### src/rtl/stopwatch_disp_drv.sv
// Display driver: binary 0..255 to three BCD digits (sequential double-dabble),
// time-multiplexed onto a shared 7-segment bus with optional leading-zero blanking.
module stopwatch_disp_drv #(
  parameter int unsigned SCAN_DIV = 4,
  parameter bit          LZB      = 1'b1
) (
  input  logic       clk,
  input  logic       rst,
  input  logic [7:0] dsp,
  output logic [6:0] seg,
  output logic [2:0] dig,
  output logic       busy
);

  localparam int unsigned DW = 8;
  localparam int unsigned BW = 12;
  localparam int unsigned SW = DW + BW;
  localparam int unsigned PW = (SCAN_DIV > 1) ? $clog2(SCAN_DIV) : 1;

  typedef enum logic [1:0] {
    IDLE  = 2'd0,
    SHIFT = 2'd1,
    DONE  = 2'd2
  } st_t;

  st_t           r_st;
  logic [DW-1:0] r_last;
  logic [SW-1:0] r_sh;
  logic [BW-1:0] r_bcd_q;
  logic [2:0]    r_cnt;
  logic [PW-1:0] r_pre;
  logic [1:0]    r_idx;

  logic [SW-1:0] w_adj;
  logic [3:0]    w_nib;
  logic          w_blank;

  function automatic logic [3:0] nib_adj(input logic [3:0] n);
    return (n >= 4'd5) ? 4'(n + 4'd3) : n;
  endfunction

  function automatic logic [6:0] seg_of(input logic [3:0] n);
    case (n)
      4'd0:    return 7'b0111111;
      4'd1:    return 7'b0000110;
      4'd2:    return 7'b1011011;
      4'd3:    return 7'b1001111;
      4'd4:    return 7'b1100110;
      4'd5:    return 7'b1101101;
      4'd6:    return 7'b1111101;
      4'd7:    return 7'b0000111;
      4'd8:    return 7'b1111111;
      4'd9:    return 7'b1101111;
      default: return 7'b0000000;
    endcase
  endfunction

  // Add-3 correction on each BCD nibble before the shift; no carry between nibbles.
  always_comb begin
    w_adj = {nib_adj(r_sh[19:16]), nib_adj(r_sh[15:12]), nib_adj(r_sh[11:8]), r_sh[7:0]};
  end

  // Conversion FSM: accept a changed value, shift eight times, then publish.
  always_ff @(posedge clk or negedge rst) begin
    if (!rst) begin
      r_st    <= IDLE;
      r_last  <= '0;
      r_sh    <= '0;
      r_bcd_q <= '0;
      r_cnt   <= '0;
    end else begin
      case (r_st)
        IDLE: begin
          if (dsp != r_last) begin
            r_sh   <= {BW'(0), dsp};
            r_last <= dsp;
            r_cnt  <= '0;
            r_st   <= SHIFT;
          end
        end
        SHIFT: begin
          r_sh  <= w_adj << 1;
          r_cnt <= 3'(r_cnt + 3'd1);
          if (r_cnt == 3'd7) r_st <= DONE;
        end
        DONE: begin
          r_bcd_q <= r_sh[SW-1:DW];
          r_st    <= IDLE;
        end
        default: r_st <= IDLE;
      endcase
    end
  end

  // Free-running digit scan, independent of the conversion.
  always_ff @(posedge clk or negedge rst) begin
    if (!rst) begin
      r_pre <= '0;
      r_idx <= '0;
    end else if (r_pre == PW'(SCAN_DIV - 1)) begin
      r_pre <= '0;
      r_idx <= (r_idx == 2'd2) ? 2'd0 : 2'(r_idx + 2'd1);
    end else begin
      r_pre <= PW'(r_pre + PW'(1));
    end
  end

  always_comb begin
    w_nib   = 4'd0;
    w_blank = 1'b0;
    case (r_idx)
      2'd0: w_nib = r_bcd_q[3:0];
      2'd1: begin
        w_nib   = r_bcd_q[7:4];
        w_blank = LZB && (r_bcd_q[11:8] == 4'd0) && (r_bcd_q[7:4] == 4'd0);
      end
      2'd2: begin
        w_nib   = r_bcd_q[11:8];
        w_blank = LZB && (r_bcd_q[11:8] == 4'd0);
      end
      default: w_blank = 1'b1;
    endcase
    seg = w_blank ? 7'b0000000 : seg_of(w_nib);
  end

  assign dig  = 3'(3'b001 << r_idx);
  assign busy = (r_st != IDLE);

endmodule

### config.mk
export PLATFORM = asap7
export DESIGN_NAME = stopwatch_disp_drv
export DESIGN_NICKNAME = d
export VERILOG_FILES = /design/src/rtl/stopwatch_disp_drv.sv
export SDC_FILE = /design/constraint.sdc
export NUM_CORES = 1
export LEC_CHECK = 0
export BUFFER_PORTS_ARGS = -buffer_cell BUFx3_ASAP7_75t_R
export CAP_MARGIN = 20
export CORE_MARGIN = 2.5
export CORE_UTILIZATION = 50
export CORNER = BC
export DETAILED_ROUTE_END_ITERATION = 8
export PLACE_DENSITY = 0.8
export SLEW_MARGIN = 20
export SYNTH_ARGS = -nofsm -noshare
export SYNTH_HDL_FRONTEND = slang
export SYNTH_SLANG_ARGS = --single-unit
### constraint.sdc
# times in ps, capacitances in fF
create_clock -name clk -period 196 [get_ports clk]
set_input_delay 19.6 -clock clk [delete_from_list [all_inputs] [get_ports clk]]
set_output_delay 19.6 -clock clk [all_outputs]
set_load 0.5 [all_outputs]
# Word level (Yosys, flattened, before mapping)
# Memories as Yosys holds them, arrays and structs flattened.
# Cells that the tools add are included.
[word_totals]
register_bits = 49
romBits = 112
input_bits = 10
output_inout_bits = 11
mem_count = 1
[classes]
addsub = 6
n_lt_le_gt_ge = 3
n_eq_ne = 9
shifts = 1
mux = 15
n_reduce_logical = 10
[mem_list]
columns = ["name", "words", "width", "rd", "rd_clocked_by_memory_dff", "wr", "line", "source"]
rows = [
  ["(name not given)", 16, 7, 1, 0, 0, "43", "case (n)"],
]
[op_table]
columns = ["operator", "count"]
rows = [
  ["$pmux 20 s2", 1],
  ["$mux 20", 1],
  ["$ge 4x3->1 const B", 3],
  ["$pmux 4 s3", 1],
  ["$add 4x2->4 const B", 2],
  ["$logic_not 4->1", 2],
  ["$mux 2", 4],
  ["$mux 4", 2],
  ["$ne 8x8->1", 1],
  ["$mux 7", 1],
  ["$eq 2x2->1 const B", 3],
  ["$mux 3", 2],
  ["$pmux 3 s2", 1],
  ["$reduce_and 2->1", 3],
  ["$add 2x1->2 const B", 2],
  ["$eq 2x1->1 const B", 2],
  ["$logic_not 2->1", 2],
  ["$ne 2x2->1 const B", 2],
  ["$pmux 2 s2", 1],
  ["$reduce_bool 2->1", 2],
  ["$add 3x1->3 const B", 1],
  ["$add 3x2->3 const B", 1],
  ["$eq 3x3->1 const B", 1],
  ["$pmux 1 s3", 1],
  ["2 further kinds", 2],
]

# Logic depth before layout (Yosys ltp)
# Gate-level depths: netlist of run 1.
[logic_depth]
depth_word = 4
ltp_mapped = 7

# Least setup slack after synthesis of run 1
# Ideal clock, no wire load.
[synth_path]
path_type = "reg-to-output"
startpoint = "register r_idx[1]"
endpoint = "output port seg[5]"
t_arrival_ps = 174.2
required_ps = 176.4
setup_slack_ps = 2.2
stages_incl_launch_ff = 6
path_cell_list = "DFFASRHQNx1 > INVx1 > AND3x1 > NOR2x1 > AND2x2 > OA221x2"
[synth_between]
elab_chain_cells = 4
elab_cells_between_ends = 7
cone_classes = "eq/ne: 2; mux: 3; reduce/logical: 1; memory: 1"
[synth_lines]
columns = ["item", "line", "source"]
rows = [
  ["from (decl)", "32", "logic [1:0] r_idx;"],
  ["from (signal assigned)", "102", "r_idx <= (r_idx == 2'd2) ? 2'd0 : 2'(r_idx + 2'd1);"],
  ["$eq 2x2->1, or another cell as far along", "111", "case (r_idx)"],
  ["$pmux 4 s3", "111", ""],
  ["$mem_v2 16x7", "--", ""],
  ["$mux 7 *", "123", "seg = w_blank ? 7'b0000000 : seg_of(w_nib);"],
  ["to (decl)", "10", "output logic [6:0] seg,"],
]
# Every way passes the cells marked *; elsewhere a longest branch is shown, timed or not.

# Worst setup path in the final report of run 1
[layout_path]
startpoint = "register r_idx[0]"
endpoint = "output port seg[6]"
# Same word-level chain as after synthesis.

==> results of run 1 <==
-- registers in the layout, summed over array words and instances (netlist names) --
signal,count
r_last,8
r_bcd_q,12
r_pre,2
r_idx,2
r_sh,20
r_cnt,3
r_st,2
-- per-layer routing --
layer  vias up  track usage, %
M1        1134               -
M2        1549            8.85
M3         106            9.46
M4          11            1.60
M5           0           0.837
M6           0               0
M7           -               0
-- worst max-delay path by stage --
| stage | from | end | slack (ps) | cells after the start |
|---|---|---|---|---|
| final | r_idx[0] | seg[6] | -56 | 7 |
| after global routing | r_idx[0] | seg[6] | -63 | 7 |
| after CTS | r_idx[0] | seg[6] | -58 | 7 |
| after detailed placement | r_idx[0] | seg[6] | -8 | 7 |
| after global placement | r_idx[0] | seg[6] | -6 | 7 |
| after floorplan | r_idx[1] | seg[5] | 2 | 5 |
-- power breakdown --
group / total [µW] / internal (µW) / switching, µW / leakage (µW)
Combinational: 1330 / 763 / 567 / 0.0207
Clock: 186 / 64.4 / 122 / 0.000484
Sequential: 798 / 604 / 195 / 0.00561
-- cell families after synthesis --
family	after synthesis	share of synthesized area, %
buffers and inverters	39	6.10
XOR/XNOR	11	4.29
flip-flops	49	45.2
AO/OA/AOI/OAI	91	24.8
AND/OR/NAND/NOR	90	19.5
other	1	0.106
-- layout make-up --
class,count,area [µm²]
fillers,369,27.1
tie cells,49,2.14
inverters,23,1.06
multi-input cells,193,20.6
clock inverters,2,0.160
well taps,64,1.87
repair buffers,67,5.83
clock buffers,6,0.539
flip-flops and latches,49,18.6
-- timing repair --
action                                 CTS  global route
endpoints found under the hold margin   58            11
cloned                                   1             0
setup endpoints to repair                7            12
setup buffers                            2             6
resized for setup                        6             3
pin swaps                                4             6
hold buffers                            10             4
-- cell usage in the layout, fill, tap and decap left out, types with 13 or more instances in the layout --
| cell type | count |
|---|---|
| AO21x1 | 20 |
| BUFx2 | 19 |
| BUFx3 | 50 |
| DFFASRHQNx1 | 49 |
| INVx1 | 19 |
| NAND2x1 | 30 |
| NOR2x1 | 13 |
| OA21x2 | 29 |
| TIEHIx1 | 49 |
-- worst min-delay path: cells and delay by family --
kind,cells,cell delay (ps)
buffers and inverters,2,24
AOI/OAI and AO/OA,1,16
-- through the flow --
stage	total power (µW)	utilization (%)	cell area, µm²
floorplan	1850	-	43.2
global placement	2060	61.2	47.7
detailed placement	2080	61.2	47.7
CTS	2280	63.9	49.8
global route	2400	65.2	50.8
finish	2310	65.2	50.8
==> run_results.csv, run 1 <==
group,metric,value,unit
clocking,cts_buffers,5,
routing,vias_per_cell,6.18,
finish,num-nets-final,398,
finish,drive_gt1_share,38.6,%
critical_path,crit_path_cell_trace,"BUFx6f > NAND2x1 > OA211x2 > OR2x2 > OR3x1 > OA211x2 > BUFx3",
floorplan,dieWidth,14.1,µm
timing,slew_viol_final,0,
clocking,root_buffer,"BUFx2",
pwr,vdd_drop_max,0.0114,V
timing,worst_slack,-56.1,ps
critical_path,start_kind,"register",
outcome,violations,"negative setup slack",
timing,max_slew_margin,60.1,%
synth,yosysWarnings,1,
pwr,p_leak,0.0268,µW
routing,drt_first_iter_violations,47,
routing,ant_nets,0,
clocking,cts_tree,"built",
synth,synth_seq_cells,49,
critical_path,cp.required,176,ps
critical_path,ff2ff_setup_slack,4,ps
finish,n_antenna_cell,0,
timing,setup-tns-final,-341,ps
timing,fin_crit,252,ps
grt,grt_pass1_wl,1.16,mm
placed_design,dp.cells,422,
synth,synth_top_cell_by_area,"DFFASRHQNx1",
synth,synth_area,41.1,µm²
critical_path,cp_num_buf_inv,2,
timing,max_slew.worst_pin.slew,128,ps
routing,drcViolationCount,0,
clocking,cts.path.max_buffers,2,
flow_run,cap_violations,0,
synth,ys_types,29,
min_path,hold-path-cell-count,3,
critical_path,crit_path_top_delay_cell,"DFFASRHQNx1",
placed_design,dpl.hpwl,528,µm
timing,hold_viol,0,
finish,final_cells,453,
min_path,min_from,"dsp[4]",
clocking,clk_pin_slew,33,ps
timing,period_share,129,%
grt,grt_overflow,0,
placed_design,numPortBuffers,20,
critical_path,crit_arrival,232,ps
critical_path,criticalPathCategory,"register to primary output",
critical_path,cpLargestDelayFamily,"compound AO/OA/AOI/OAI gates",
critical_path,reg2regPathDepth,6,
grt,gr-usage-all-layers,4.31,%
min_path,hold_end,"r_last[4]",
floorplan,core_area,77.9,µm²
routing,wl_m2,261,µm
critical_path,crit_path_frequent_cell,"OA211x2",
placed_design,dp_slack,-7.65,ps
timing,setup_viol,7,
finish,area_growth,23.7,%
timing,clock.fmax,3.97,GHz
timing,holdWs,2.13,ps
synth,synth_common_cells,"DFFASRHQNx1, NAND2x1, OA21x2",
routing,wl,717,µm
clocking,insertion_delay,42,ps
timing,fin_skew,5.13,ps
critical_path,worstPathMaxFanout,8,
critical_path,r2r_end,"r_sh[11]",
placed_design,globalplace.congestion,0.524,
routing,routed-wl-m4,57,µm
timing,rsz0062_at_grt,"true",
routing,drt-pass1-iter-count,4,
critical_path,slowest_delay,52,ps
critical_path,regToRegStartpoint,"r_last[4]",
clocking,cts.sinks,49,
pwr,power.density,45500,nW/µm²
outcome,outcome,"finished with violations",
synth,synth_cells,281,
clocking,htree_levels,2,
floorplan,pin_count,21,
min_path,hp-class,"primary input to register",
grt,grt_max_degree,50,
floorplan,die_area,198,µm²
floorplan,rows,32,
synth,avgSynthCellArea,0.146,µm²
grt,grt_pass1_vias,2579,
routing,wl_m3,388,µm
synth,synth_top_area_share,45.2,%
routing,wl_per_cell,1.58,µm
synth,seq_area_frac_synth,45.2,%
floorplan,die_h,14.1,µm
synth,synth.top_cells.by_area,"DFFASRHQNx1, OA21x2, NAND2x1",
routing,top_layer_used,"M5",
floorplan,start_util,52.8,%
critical_path,end_kind,"primary output",
synth,synth.most_common_cell,"DFFASRHQNx1",
routing,dr_total_vias,2800,
synth,ys.flop_type,"DFFASRHQNx1",
synth,async_reset_ff_share,100,%
(Power assumes the default switching activity.)
==> run 2, diff against run 1 <==
CORE_ASPECT_RATIO = 1.75   (was default)
PLACE_DENSITY = 0.7   (was 0.8)
==> run 2 against run 1 <==
Net effect: the flow still finishes with violations (negative setup slack); sequential power hardly changed; largest power group unchanged; fmax up 1.0%; utilization increased by 0.33 points; final area up 1.9%; worst hold slack lost 0.85 ps; sequential share of layout area fell by 0.68 points; critical path type unchanged; power grew 1.3%; cell count is 5.5% higher; register-to-register slack better by 3 ps.
==> run_results.csv, run 2 (synthesized netlist as in run 1, its figures left out) <==
group,metric,value,unit
finish,fillers,443,
placed_design,globalplace.congestion,0.561,
critical_path,cp.required,176,ps
placed_design,numPortBuffers,20,
critical_path,criticalPathCategory,"register to primary output",
clocking,cts.path.max_buffers,2,
finish,drive_gt1_share,39.0,%
critical_path,ff2ff_setup_slack,6,ps
timing,clock.fmax,4.01,GHz
finish,top_regs,"r_sh (20), r_bcd_q (12), r_last (8)",
clocking,clk_pin_slew,21,ps
finish,most-common-layout-cells,"BUFx3, DFFASRHQNx1, TIEHIx1, NAND2x1, OA21x2",
finish,n_antenna_cell,0,
timing,setup-tns-final,-351,ps
floorplan,dieWidth,11.9,µm
timing,period_share,127,%
grt,grt_pass1_wl,1.27,mm
finish,regMostFlops,"r_sh",
clocking,root_buffer,"BUFx4",
outcome,outcome,"finished with violations",
floorplan,die_area,201,µm²
routing,dr_total_vias,2813,
timing,fin_crit,250,ps
timing,hold_viol,0,
routing,wl,763,µm
flow_run,cap_violations,0,
timing,max_slew_margin,56.6,%
routing,wl_m2,237,µm
floorplan,rows,43,
routing,vias_per_cell,5.88,
timing,holdWs,1.28,ps
clocking,cts_tree,"built",
critical_path,crit_path_frequent_cell,"BUFx3",
critical_path,end_kind,"primary output",
routing,ant_nets,0,
critical_path,start_kind,"register",
routing,drt-pass1-iter-count,4,
min_path,hp-class,"primary input to register",
timing,worst_slack,-53.5,ps
routing,drt_first_iter_violations,23,
clocking,cts_buffers,5,
pwr,vdd_drop_max,0.0128,V
floorplan,core_area,79.0,µm²
clocking,cts.sinks,49,
finish,final_common_cell,"BUFx3",
routing,drcViolationCount,0,
routing,top_layer_used,"M5",
routing,wl_m3,464,µm
critical_path,worstPathMaxFanout,4,
outcome,violations,"negative setup slack",
finish,largest_reg_flops,20,
routing,wl_per_cell,1.60,µm
clocking,insertion_delay,44,ps
clocking,htree_levels,2,
grt,grt_pass1_vias,2754,
pwr,power,2340,µW
timing,fin_skew,3.49,ps
timing,slew_viol_final,0,
floorplan,pin_count,21,
timing,max_slew.worst_pin.slew,139,ps
floorplan,start_util,52.0,%
pwr,p_leak,0.0275,µW
critical_path,crit_path_top_delay_cell,"DFFASRHQNx1",
timing,setup_viol,7,
timing,rsz0062_at_grt,"true",
pwr,power.density,45300,nW/µm²
finish,num-nets-final,401,
placed_design,dp_slack,-7.99,ps
finish,area_growth,26.0,%
critical_path,crit_path_cell_trace,"BUFx3 > BUFx6f > AND3x4 > OR2x6 > OR3x1 > OA211x2 > BUFx3",
critical_path,reg2regPathDepth,6,
placed_design,dpl.hpwl,577,µm
critical_path,slowest_delay,48,ps
grt,grt_overflow,0,
grt,grt_max_degree,50,
floorplan,die_h,17.0,µm
grt,gr-usage-all-layers,4.79,%
routing,routed-wl-m4,39,µm
critical_path,crit_arrival,230,ps
min_path,hold-path-cell-count,3,
==> run 2: cell types whose count changed in the layout (fill, tap and decap cells not counted), moves of 2 or more <==
cell    before  now
AND2x2       9    7
BUFx2       19   16
BUFx4        0    5
AND2x4       0    2
==> run 2: power breakdown <==
group          switching [µW]  internal [µW]  total [µW]
combinational             571            773        1340
sequential                194            604         798
clock                     130           72.0         202
total                     895           1450        2340
==> run 2: cell type report <==
cell class / instances / area, µm² / share of cell area, %
inverter: 23 / 1.05 / 2.03
tie: 49 / 2.14 / 4.14
clock inverter: 3 / 0.262 / 0.507
tap: 86 / 2.51 / 4.84
multi-input combinational: 193 / 20.6 / 39.8
sequential: 49 / 18.6 / 35.9
clock buffer: 5 / 0.510 / 0.985
timing repair buffer: 70 / 6.12 / 11.8
==> run 2: worst paths after layout <==
path                           start         end
max                         r_idx[0]      seg[6]
max in group asynchronous        rst  r_bcd_q[6]
min                           dsp[2]   r_last[2]
min in group asynchronous        rst    r_sh[17]
max reg2reg                r_last[2]     r_sh[7]
min reg2reg                 r_pre[0]    r_pre[0]
==> run 2: timing repair <==
action,CTS,global route
gates cloned,2,0
hold endpoints to repair,58,10
gates resized for setup,11,3
hold buffers,13,3
pin swaps,6,4
endpoints found under the setup margin,7,9
setup buffers,2,1
==> run 2: per-stage QoR <==
stage / cell area (µm²) / instances / util, %
after floorplan: 43.2 / 329 / -
after global placement: 48.8 / 449 / 61.8
after detailed placement: 48.8 / 449 / 61.8
after CTS: 51.3 / 474 / 65.0
after global routing: 51.8 / 478 / 65.6
final: 51.8 / 478 / 65.6
==> run 2: per-layer routing <==
| layer | vias up | global-route usage (%) |
|---|---|---|
| M7 | - | 0 |
| M6 | 0 | 0 |
| M5 | 0 | 1.63 |
| M4 | 19 | 1.46 |
| M3 | 67 | 11.8 |
| M2 | 1587 | 7.98 |
| M1 | 1140 | - |
==> run 2: worst max-delay path, delay by kind of cell, from the launching register on <==
| kind | cells | cell delay [ps] |
|---|---|---|
| buffers and inverters | 3 | 49 |
| and+or+nand+nor | 3 | 63 |
| DFF | 1 | 48 |
| AOI/OAI and AO/OA | 1 | 25 |
==> run 3, diff against run 2 <==
REMOVE_ABC_BUFFERS = 1   (was default)
==> run 3 against run 2 <==
Net effect: the flow still finishes with violations (negative setup slack); final area is 1.3% lower; wire length decreased by 1.0%; die area stayed put; count of clock-buffer cells in the layout increased by 1; register-to-register slack improved by 4 ps; cell count shrank 1.9%; non-clock buffer count decreased by 9; utilization decreased by 0.85 points; critical path depth is the same; via count grew 0.53%; critical endpoint unchanged.
==> run_results.csv, run 3 (synthesized netlist as in run 1, its figures left out) <==
group,metric,value,unit
timing,clock.fmax,3.99,GHz
grt,use_m2,8.09,%
floorplan,pin_count,21,
placed_design,dpl.hpwl,574,µm
min_path,hold-path-cell-count,3,
critical_path,crit_path_cell_trace,"BUFx6f > NAND2x1 > OA211x2 > OR2x2 > OR3x1 > OA211x2 > BUFx3",
critical_path,worstPathMaxFanout,10,
timing,fin_crit,251,ps
grt,busiest_layer,"M3",
finish,area_growth,24.4,%
min_path,hold_end,"r_last[5]",
grt,grt_util_m4,1.52,%
pwr,vdd_drop_max,0.0115,V
floorplan,core_area,79.0,µm²
critical_path,criticalPathCategory,"register to primary output",
timing,period_share,128,%
clocking,root_buffer,"BUFx4",
finish,most-common-layout-cells,"DFFASRHQNx1, TIEHIx1, BUFx3, NAND2x1, OA21x2",
critical_path,crit_arrival,231,ps
finish,top_regs,"r_sh (20), r_bcd_q (12), r_last (8)",
finish,n_antenna_cell,0,
critical_path,reg2regPathDepth,5,
routing,drt_first_iter_violations,33,
outcome,violations,"negative setup slack",
placed_design,dp.cells,448,
timing,rsz0062_at_grt,"true",
critical_path,ff2ff_setup_slack,10,ps
routing,wl_m3,454,µm
critical_path,slowest_delay,48,ps
flow_run,cap_violations,0,
floorplan,dieWidth,11.9,µm
min_path,hp-class,"primary input to register",
routing,ant_nets,0,
timing,slew_viol_final,0,
grt,gr-usage-all-layers,4.77,%
critical_path,cp_num_buf_inv,2,
routing,drt-pass1-iter-count,4,
timing,setup_viol,7,
timing,hold_viol,0,
finish,num-nets-final,392,
critical_path,r2r_end,"r_sh[1]",
timing,fin_skew,2.56,ps
clocking,cts_tree,"built",
timing,max_slew.worst_pin.slew,140,ps
critical_path,crit_path_top_delay_cell,"DFFASRHQNx1",
finish,fillers,436,
floorplan,die_h,17.0,µm
clocking,cts_buffers,5,
min_path,min_from,"dsp[5]",
timing,max_slew_margin,56.3,%
routing,drcViolationCount,0,
critical_path,start_kind,"register",
placed_design,numPortBuffers,20,
routing,wl_m2,234,µm
routing,vias_per_cell,6.03,
floorplan,rows,43,
clocking,cts.sinks,49,
finish,drive_gt1_share,37.1,%
critical_path,crit_path_frequent_cell,"OA211x2",
clocking,clk_pin_slew,20,ps
routing,dr_total_vias,2828,
clocking,insertion_delay,43,ps
critical_path,cpLargestDelayFamily,"compound AO/OA/AOI/OAI gates",
critical_path,end_kind,"primary output",
critical_path,cp.required,176,ps
placed_design,globalplace.congestion,0.571,
floorplan,die_area,201,µm²
routing,wl_per_cell,1.61,µm
finish,post-route-util,64.7,%
outcome,outcome,"finished with violations",
floorplan,start_util,52.0,%
pwr,p_leak,0.0267,µW
finish,final_cells,469,
routing,routed-wl-m4,45,µm
grt,grt_max_degree,50,
grt,grt_pass1_wl,1.26,mm
clocking,cts.path.max_buffers,2,
clocking,htree_levels,2,
finish,regMostFlops,"r_sh",
routing,wl,755,µm
finish,largest_reg_flops,20,
grt,grt_pass1_vias,2712,
grt,m3_usage,11.7,%
timing,worst_slack,-54.6,ps
critical_path,regToRegStartpoint,"r_last[6]",
pwr,power.density,45800,nW/µm²
grt,grt_overflow,0,
-- run 3: timing repair --
item                       CTS  global route
setup buffers                1             0
hold buffers                10             1
setup endpoints to repair    7             7
gates cloned                 1             0
pin swaps                    1             3
hold endpoints to repair    58             7
resized for setup            5             3
-- run 3: final cells by class --
class                      count  area, µm²  share of cell area (%)
timing repair buffer          61       5.35                    10.5
clock inverter                 2      0.146                   0.285
tie                           49       2.14                    4.19
tap                           86       2.51                    4.91
sequential                    49       18.6                    36.3
multi-input combinational    193       20.6                    40.3
clock buffer                   6      0.744                    1.45
inverter                      23       1.05                    2.05
-- run 3: layer usage --
layer  share of wire, %  vias up
M4                  6.0       17
M5                  2.5        0
M7                    0        -
M3                   60       86
M2                   31     1603
M6                    0        0
M1                    -     1122
-- run 3: power breakdown --
group	switching [µW]	internal [µW]	total, µW
Sequential	193	604	797
Combinational	567	752	1320
Clock	123	101	224
-- run 3: how the worst max path moves through the flow --
stage / start / end / slack [ps] / cells past startpoint
3_3_place_gp: r_idx[0] / seg[6] / -7 / 7
6_report: r_idx[0] / seg[6] / -55 / 7
5_1_grt: r_idx[0] / seg[6] / -60 / 7
2_1_floorplan: r_st[0] / r_cnt[2] / -42 / 5
4_1_cts: r_idx[0] / seg[6] / -55 / 7
3_5_place_dp: r_idx[0] / seg[6] / -9 / 7
-- run 3: worst register-to-register path, stage by stage, from the launching register on --
cell and delay [ps]:
DFFASRHQNx1 49, XOR2x2 27, AND4x1 27, AO31x2 28, BUFx3 23, OA21x2 19
-- run 3: metrics by stage --
step | total power [µW] | worst slack (ps) | hold slack, ps | instance area [µm²] | TNS (ps)
after floorplan | 1780 | -42.1 | 2.70 | 41.7 | -329
after global placement | 2090 | -6.82 | 34.3 | 48.7 | -17.8
after detailed placement | 2100 | -9.07 | 34.9 | 48.7 | -31.3
after CTS | 2340 | -55.0 | 0.671 | 50.7 | -340
after global routing | 2440 | -60.3 | 0.213 | 51.1 | -388
final | 2340 | -54.6 | 1.54 | 51.1 | -333
